$ cat src/rtl/decrement_timer_pkg.sv
// -----------------------------------------------------------------------------
// decrement_timer_pkg
//
// Purpose : shared definitions for the decrement timer: the default counter
//           width, the FSM state encoding and a small state-decode helper.
//
// Contents:
//   DEFAULT_WIDTH  default width of the count, load value and step
//   state_t        FSM state encoding (IDLE, LOADED, RUN, PAUSED, DONE)
//   is_busy()      true for the states in which the timer owns the count
// -----------------------------------------------------------------------------
package decrement_timer_pkg;

    localparam int DEFAULT_WIDTH = 26;

    typedef enum logic [2:0] {
        ST_IDLE   = 3'd0,
        ST_LOADED = 3'd1,
        ST_RUN    = 3'd2,
        ST_PAUSED = 3'd3,
        ST_DONE   = 3'd4
    } state_t;

    // RUN and PAUSED are the only states in which a new load is refused.
    function automatic logic is_busy(input state_t s);
        return (s == ST_RUN) || (s == ST_PAUSED);
    endfunction

endpackage : decrement_timer_pkg

$ cat src/rtl/decrement_timer_sat_sub.sv
// -----------------------------------------------------------------------------
// sat_sub
//
// Purpose : unsigned subtractor that saturates at zero instead of wrapping.
//
// Ports:
//   a       input  WIDTH  minuend
//   b       input  WIDTH  subtrahend
//   diff    output WIDTH  a - b when a >= b, otherwise 0
//   borrow  output 1      high when b > a (the result was clamped)
// -----------------------------------------------------------------------------
module sat_sub #(
    parameter int WIDTH = 26
) (
    input  logic [WIDTH-1:0] a,
    input  logic [WIDTH-1:0] b,
    output logic [WIDTH-1:0] diff,
    output logic             borrow
);

    // One extra bit on the left captures the borrow out of the MSB.
    logic [WIDTH:0] w_ext;

    always_comb begin
        w_ext  = {1'b0, a} - {1'b0, b};
        borrow = w_ext[WIDTH];
        diff   = w_ext[WIDTH] ? '0 : w_ext[WIDTH-1:0];
    end

endmodule : sat_sub

$ cat src/rtl/decrement_timer.sv
// -----------------------------------------------------------------------------
// decrement_timer
//
// Purpose : loadable down-counter. A value is loaded through a valid/ready
//           handshake, then counted down by a per-cycle step while running.
//           Counting can be paused and resumed, and aborted at any time.
//           Reaching zero raises a one-cycle done pulse and, if the last step
//           was larger than what remained, a sticky underflow flag.
//
// Handshake: a load transfers on a rising edge where load_valid && load_ready.
//           load_ready is a pure decode of the state (high in IDLE, LOADED and
//           DONE) and never depends on load_valid; load_valid seen while
//           load_ready is low is dropped, it is not held pending.
//
// Ports:
//   clk          input  1      single clock, rising edge
//   GlobalReset  input  1      asynchronous active-low reset
//   load_valid   input  1      load request
//   load_value   input  WIDTH  value to load
//   load_ready   output 1      a load is accepted this cycle
//   decrement    input  WIDTH  step subtracted on each RUN cycle
//   start        input  1      begin / resume counting
//   pause        input  1      suspend counting
//   abort        input  1      return to IDLE, overrides everything
//   Out          output WIDTH  registered count
//   busy         output 1      high in RUN or PAUSED
//   done         output 1      one-cycle pulse on reaching zero
//   underflow    output 1      sticky: final step exceeded remaining count
//   o_dbg_state  output 3      current FSM state encoding (observation only)
// -----------------------------------------------------------------------------
module decrement_timer
    import decrement_timer_pkg::*;
#(
    parameter int WIDTH = DEFAULT_WIDTH
) (
    input  logic             clk,
    input  logic             GlobalReset,
    input  logic             load_valid,
    input  logic [WIDTH-1:0] load_value,
    output logic             load_ready,
    input  logic [WIDTH-1:0] decrement,
    input  logic             start,
    input  logic             pause,
    input  logic             abort,
    output logic [WIDTH-1:0] Out,
    output logic             busy,
    output logic             done,
    output logic             underflow,
    output logic [2:0]       o_dbg_state
);

    // -------------------------------------------------------------------------
    // State registers
    // -------------------------------------------------------------------------
    state_t           r_state;
    logic [WIDTH-1:0] r_out;
    logic             r_done;
    logic             r_underflow;

    // -------------------------------------------------------------------------
    // Next-state values and datapath wires
    // -------------------------------------------------------------------------
    state_t           w_state_nxt;
    logic [WIDTH-1:0] w_out_nxt;
    logic             w_done_nxt;
    logic             w_underflow_nxt;
    logic [WIDTH-1:0] w_diff;
    logic             w_borrow;
    logic             w_load_fire;
    logic             w_reaches_zero;

    sat_sub #(
        .WIDTH (WIDTH)
    ) u_sat_sub (
        .a      (r_out),
        .b      (decrement),
        .diff   (w_diff),
        .borrow (w_borrow)
    );

    assign load_ready  = !is_busy(r_state);
    assign busy        = is_busy(r_state);
    assign w_load_fire = load_valid && load_ready;

    // Out <= decrement: either the step overshoots (borrow) or lands exactly on
    // zero. A zero count with a zero step also lands here, which finishes a
    // timer that was started from zero.
    assign w_reaches_zero = w_borrow || (w_diff == '0);

    // -------------------------------------------------------------------------
    // Next-state / output logic
    // -------------------------------------------------------------------------
    always_comb begin
        w_state_nxt     = r_state;
        w_out_nxt       = r_out;
        w_done_nxt      = 1'b0;
        w_underflow_nxt = r_underflow;

        if (abort) begin
            w_state_nxt     = ST_IDLE;
            w_out_nxt       = '0;
            w_underflow_nxt = 1'b0;
        end else begin
            case (r_state)
                ST_IDLE: begin
                    if (w_load_fire) begin
                        w_state_nxt     = ST_LOADED;
                        w_out_nxt       = load_value;
                        w_underflow_nxt = 1'b0;
                    end
                end

                // A load in the same cycle as start wins; the timer re-loads
                // and waits for another start.
                ST_LOADED: begin
                    if (w_load_fire) begin
                        w_out_nxt       = load_value;
                        w_underflow_nxt = 1'b0;
                    end else if (start) begin
                        w_state_nxt = ST_RUN;
                    end
                end

                // pause is checked first so a paused cycle never subtracts.
                ST_RUN: begin
                    if (pause) begin
                        w_state_nxt = ST_PAUSED;
                    end else if (w_reaches_zero) begin
                        w_state_nxt     = ST_DONE;
                        w_out_nxt       = '0;
                        w_done_nxt      = 1'b1;
                        w_underflow_nxt = w_borrow;
                    end else begin
                        w_out_nxt = w_diff;
                    end
                end

                ST_PAUSED: begin
                    if (start && !pause) begin
                        w_state_nxt = ST_RUN;
                    end
                end

                // Out is already zero here; start is ignored.
                ST_DONE: begin
                    if (w_load_fire) begin
                        w_state_nxt     = ST_LOADED;
                        w_out_nxt       = load_value;
                        w_underflow_nxt = 1'b0;
                    end
                end

                default: begin
                    w_state_nxt     = ST_IDLE;
                    w_out_nxt       = '0;
                    w_underflow_nxt = 1'b0;
                end
            endcase
        end
    end

    // -------------------------------------------------------------------------
    // Registers
    // -------------------------------------------------------------------------
    always_ff @(posedge clk or negedge GlobalReset) begin
        if (!GlobalReset) begin
            r_state     <= ST_IDLE;
            r_out       <= '0;
            r_done      <= 1'b0;
            r_underflow <= 1'b0;
        end else begin
            r_state     <= w_state_nxt;
            r_out       <= w_out_nxt;
            r_done      <= w_done_nxt;
            r_underflow <= w_underflow_nxt;
        end
    end

    assign Out         = r_out;
    assign done        = r_done;
    assign underflow   = r_underflow;
    assign o_dbg_state = r_state;

endmodule : decrement_timer

$ cat config.mk
export PLATFORM = ihp-sg13g2
export DESIGN_NAME = decrement_timer
export DESIGN_NICKNAME = d
export VERILOG_FILES = /design/src/rtl/decrement_timer_pkg.sv /design/src/rtl/decrement_timer_sat_sub.sv /design/src/rtl/decrement_timer.sv
export SDC_FILE = /design/constraint.sdc
export NUM_CORES = 1
export LEC_CHECK = 0
export ABC_AREA = 0
export BUFFER_PORTS_ARGS = -buffer_cell sg13g2_buf_2
export CAP_MARGIN = 40
export CORE_ASPECT_RATIO = 0.7
export CORE_MARGIN = 20
export CORE_UTILIZATION = 58
export CTS_BUF_LIST = sg13g2_buf_4
export DETAILED_ROUTE_END_ITERATION = 16
export HOLD_SLACK_MARGIN = 0.1
export PLACE_DENSITY = 0.87
export SLEW_MARGIN = 5
export SYNTH_ARGS = -nofsm -noshare
export SYNTH_HDL_FRONTEND = slang
export SYNTH_SLANG_ARGS = --single-unit
$ cat constraint.sdc
create_clock -name clk -period 2.6 [get_ports clk]
set_clock_uncertainty 0.15 [all_clocks]
set_input_delay 0.52 -clock clk [delete_from_list [all_inputs] [get_ports clk]]
set_output_delay 0.52 -clock clk [all_outputs]
set_load 0.005 [all_outputs]
---- Word level (Yosys, flattened, before mapping) ----
Cells that the tools add are included.
storage, ports and cells
  input bits .............................. 58
  word-level logic and storage cells ...... 54
  output and inout port bits .............. 33
  flip-flop bits (word level) ............. 31
cells by class
  muxes and demuxes ....................... 23
  reduce and logical (&&, ||, !) cells .... 13
  $add $sub $neg .......................... 1
  eq/ne operators ......................... 13
operators with widths
  kind                                                                      number
  26-bit 2-to-1 mux                                                         5
  26-bit one-hot mux with 3 select lines                                    1
  26-bit by 26-bit subtractor with 27-bit output                            1
  26-bit zero test                                                          1
  3-bit 2-to-1 mux                                                          7
  3-bit inequality test (second input constant)                             4
  3-bit one-hot mux with 4 select lines                                     1
  1-bit 2-to-1 mux                                                          8
  3-bit by 2-bit equality test with 1-bit output (second input constant)    2
  3-bit by 1-bit inequality test with 1-bit output (second input constant)  2
  5-bit AND reduction                                                       1
  4-bit inequality test (second input constant)                             1
  4-bit AND reduction                                                       1
  3-bit by 1-bit equality test with 1-bit output (second input constant)    1
  3-bit equality test (second input constant)                               1
  3-bit zero test                                                           1
  3-bit by 2-bit inequality test with 1-bit output (second input constant)  1
  1-bit one-hot mux with 3 select lines                                     1
  3-bit AND reduction                                                       1
  3-bit OR reduction                                                        1
  1-bit logical AND                                                         2
  1-bit zero test                                                           2
  1-bit logical OR                                                          2
  2-bit inequality test (second input constant)                             1
  2-bit OR reduction                                                        1

---- Depth between registers and ports, before layout ----
  word-level depth ........................ 8
  depth in mapped cells ................... 15

---- By module ----
A second synthesis with hierarchy kept.
second synthesis, totals
  cells, all modules ...................... 445
  area, all modules ....................... 5776.9 µm²
by module, submodules not included
  module           area an instance (µm²)  instances  cells each
  decrement_timer  3229.4                  1          198
  sat_sub          2547.4                  1          247

---- Worst setup path before layout ----
OpenSTA, ideal clock, no wires.
  path type ............................... input -> register
  start point ............................. input port decrement[0]
  end point ............................... register r_state[2] (netlist: o_dbg_state[2])
  library setup time ...................... 117 ps
  cell stages on the path ................. 13
  arrival ................................. 2115 ps
  setup slack ............................. 218 ps
  cells stage by stage .................... nor2b_2 > a221oi_1 > a221oi_1 > buf_4 > o21ai_1 > buf_4 > or3_1 > a21oi_1 > o21ai_1 > xnor2_1 > nor4_1 > a21o_1 > a21o_1
on the way
  longest elaborated chain between the ends .. 6
ends and longest elaborated chain
  element                                           line                           text
  start: declaration                                decrement_timer.sv:41          input logic [WIDTH-1:0] decrement,
  26-bit by 26-bit subtractor with 27-bit output *  decrement_timer_sat_sub.sv:25  w_ext = {1'b0, a} - {1'b0, b};
  26-bit 2-to-1 mux                                 decrement_timer_sat_sub.sv:27  diff = w_ext[WIDTH] ? '0 : w_ext[WIDTH-1:0];
  26-bit zero test                                  decrement_timer.sv:88          assign w_reaches_zero = w_borrow || (w_diff == '0);
  1-bit logical OR *                                decrement_timer.sv:88
  4-bit inequality test (no line) *                 --
  5-bit AND reduction (no line) *                   --
  end signal: assignment                            decrement_timer.sv:172         r_state <= w_state_nxt;
  end: declaration                                  decrement_timer.sv:55          state_t r_state;
Mark *: on every way between the ends. The rest lies on a longest branch, timed or not.
A chain may end at the register's enable or synchronous reset.

---- Final worst setup path ----
Ends and elaborated chain as after synthesis.

==> flow_summary.yaml <==
critical_path:
  crit_type: "primary input to flip-flop"
  cpMaxStageDelayCell: "a221oi_1"
  path_buf_inv: 4
  crit_family: "compound AO/OA/AOI/OAI gates"
  end_kind: "flip-flop"
  cp.arrival_ns: 2.50
  critPathMaxStageDelay_ns: 0.26
  start_kind: "primary input"
  cp.required_ns: 2.56
  worstPathCellList: "buf_2 -> nor2b_2 -> a221oi_1 -> a221oi_1 -> buf_2 -> buf_1 -> a221oi_1 -> and2_1 -> a21oi_1 -> nor4_2 -> xnor2_1 -> nor4_2 -> buf_2 -> a21o_1 -> a21o_1"
  cp_max_fo: 3
synth:
  ys_warn_count: 1
  synth_nets: 579
  ys_seq_area_share_pct: 24.14
  netlist_instances: 521
  synth.ff_latch_count: 31
  ys.flop_type: "dfrbpq_1"
  yosysTopAreaCellShare_pct: 24.14
  ys_top_cells_by_area: "dfrbpq_1, o21ai_1, a21oi_1"
  synth_common_cells: "o21ai_1, nand2_1, a21oi_1, nand2b_1, nor2_1"
  syn_avg_cell_area_um2: 12.08
  yosysTopAreaCell: "dfrbpq_1"
  synth_cell_type_count: 35
  syn_area_mm2: 0.006292
  synth_most_common_cell: "o21ai_1"
floorplanning:
  rows: 22
  taps: 0
  design.core.area_mm2: 0.01034
  die_y_um: 127.1
  dieArea_mm2: 0.02091
  initial_utilization_pct: 60.86
  pin_count: 91
  die_x_um: 164.5
sta:
  finalSetupViolCount: 0
  max_freq_mhz: 394.1
  worst_slew_pin_slew_ns: 0.3297
  finalCritPeriodShare_pct: 97.59
  drv_fanout: 0
  finalCriticalPeriod_ns: 2.537
  slew_viol_final: 0
  fin_ws_ns: 0.06260
  hold_viol: 0
  slew_headroom_pct: 86.85
  timing.setup.tns_ns: 0
cts:
  cts_buffers: 9
  clockBufferDepth: 2
  cts_tree: "done"
  clockRootBuffer: "buf_4"
  clock-sinks: 31
  clock_latency_ns: 0.23
  clk_pin_slew_ns: 0.04
  htreeDepth: 3
place:
  gp_congestion: 0.5572
  io_buffers: 90
  dpl.hpwl_um: 14140
  place_ws_ns: -0.1497
run:
  max_cap_viol_count: 0
power:
  switching_share_pct: 30.45
  power_density_mw_per_mm2: 198.6
  clkPwrFrac_pct: 16.8
  leakagePower_uw: 0.2090
  internal_power_uw: 1054
  pwr-share-comb_pct: 35.8
  power.share.sequential_pct: 47.4
  vdd_ir_drop_max_mv: 5.245
  netSwitchingPower_uw: 461.5
detailed_routing:
  dr.pass1.iters: 4
  vias_per_cell: 6.458
  wl_um: 17180
  drt_iter0_drc: 326
  drc: 0
  vias: 4353
  ant_nets: 0
  routedWlPerCell_um: 25.49
status:
  outcome: "finished, final reports clean"
grt:
  grt_pass1_wl_um: 26350
  globalRouteOverflowTotal: 0
  grt_max_degree: 9
  grtUsageTotal_pct: 10.97
  antenna_found_initial: 0
  grt_pass1_vias: 4253
cells_and_area:
  drive_gt1_share_pct: 17.95
  syn_to_final_growth_pct: 21.31
  layout.nets: 733
  antenna_cells: 0
worst_hold_path:
  min_path_type: "flip-flop to flip-flop"
-- worst min-delay path, delay by kind of cell (launching register included) --
family | cells | cell delay [ns]
AOI/OAI and AO/OA | 1 | 0.04
DFF | 1 | 0.19
and+or+nand+nor | 1 | 0.04
-- stage by stage --
| step | util [%] | power [µW] | hold slack, ns | instances | cell area [µm²] |
|---|---|---|---|---|---|
| after floorplan | - | 1049 | 0.1459 | 521 | 6292 |
| after global placement | 72.01 | 1222 | 0.1430 | 661 | 7444 |
| after detailed placement | 72.01 | 1245 | 0.1495 | 661 | 7444 |
| after CTS | 73.32 | 1501 | 0.1607 | 671 | 7581 |
| after global routing | 73.83 | 1594 | 0.1807 | 674 | 7633 |
| final | 73.83 | 1516 | 0.1613 | 674 | 7633 |
-- layer usage --
metal / global-route usage, % / vias up / wire length, µm
Metal1: - / 2146 / -
Metal2: 25.47 / 1991 / 7883
Metal3: 18.87 / 214 / 8211
Metal4: 0.3087 / 2 / 1070
Metal5: 0 / - / 16
-- repair_timing --
item	CTS	global route
hold buffers	0	0
setup buffers	0	3
gates resized for setup	0	5
setup endpoints to repair	0	15
-- sequential cells by signal, indices dropped and copies added (netlist names) --
name,flops
Out,26
o_dbg_state,3
done,1
underflow,1
-- layout make-up --
type	instances	area, µm²
Clock inverter	1	5.443
Timing Repair Buffer	175	1493
Inverter	24	130.6
Fill cell	525	2705
Clock buffer	9	130.6
Sequential cell	31	1519
Multi-Input combinational cell	434	4355
-- final timing paths --
check,from,to,slack (ns),cells past startpoint
worst max-delay path,decrement[0],o_dbg_state[2],0.06,15
worst min-delay path,Out[16],Out[16],0.16,2
worst max register to register,Out[3],o_dbg_state[2],0.13,14
worst min register to register,Out[16],Out[16],0.16,2
max in group asynchronous,GlobalReset,Out[13],1.40,3
min in group asynchronous,GlobalReset,o_dbg_state[1],0.37,1
-- cell usage in the layout (no fill, tap or decap), types with 4 or more instances in the layout --
master and n:
buf_2 97, dfrbpq_1 31, or2_1 10, a21o_1 14, nor2b_1 22, mux2_1 8
nand2b_1 40, nand4_1 7, a221oi_1 10, xor2_1 8, o21ai_1 54, nand2_1 50
buf_4 11, a21oi_1 46, a22oi_1 22, nor2_1 40, nand3b_1 5, nor4_2 4
buf_1 74, nand3_1 19, or3_1 7, and2_1 12, xnor2_1 23, nor3_1 10
and4_1 4, inv_1 25, nor4_1 7
-- power by group through the flow --
stage	clock [µW]	sequential, µW	combinational [µW]
floorplan	0	713	337
global placement	0	722	500
detailed placement	0	724	521
CTS	259	718	524
global route	281	723	590
finish	255	719	542
-- cell families (layout without fill, tap and decap cells) --
logic type | after synthesis | after routing | synth area share, %
AND/OR/NAND/NOR | 248 | 248 | 35.82
AO/OA/AOI/OAI | 147 | 147 | 23.49
buffers and inverters | 56 | 209 | 7.094
XOR/XNOR | 31 | 31 | 7.152
flip-flops | 31 | 31 | 24.14
multiplexers | 8 | 8 | 2.307
(Power assumes the default switching activity.)
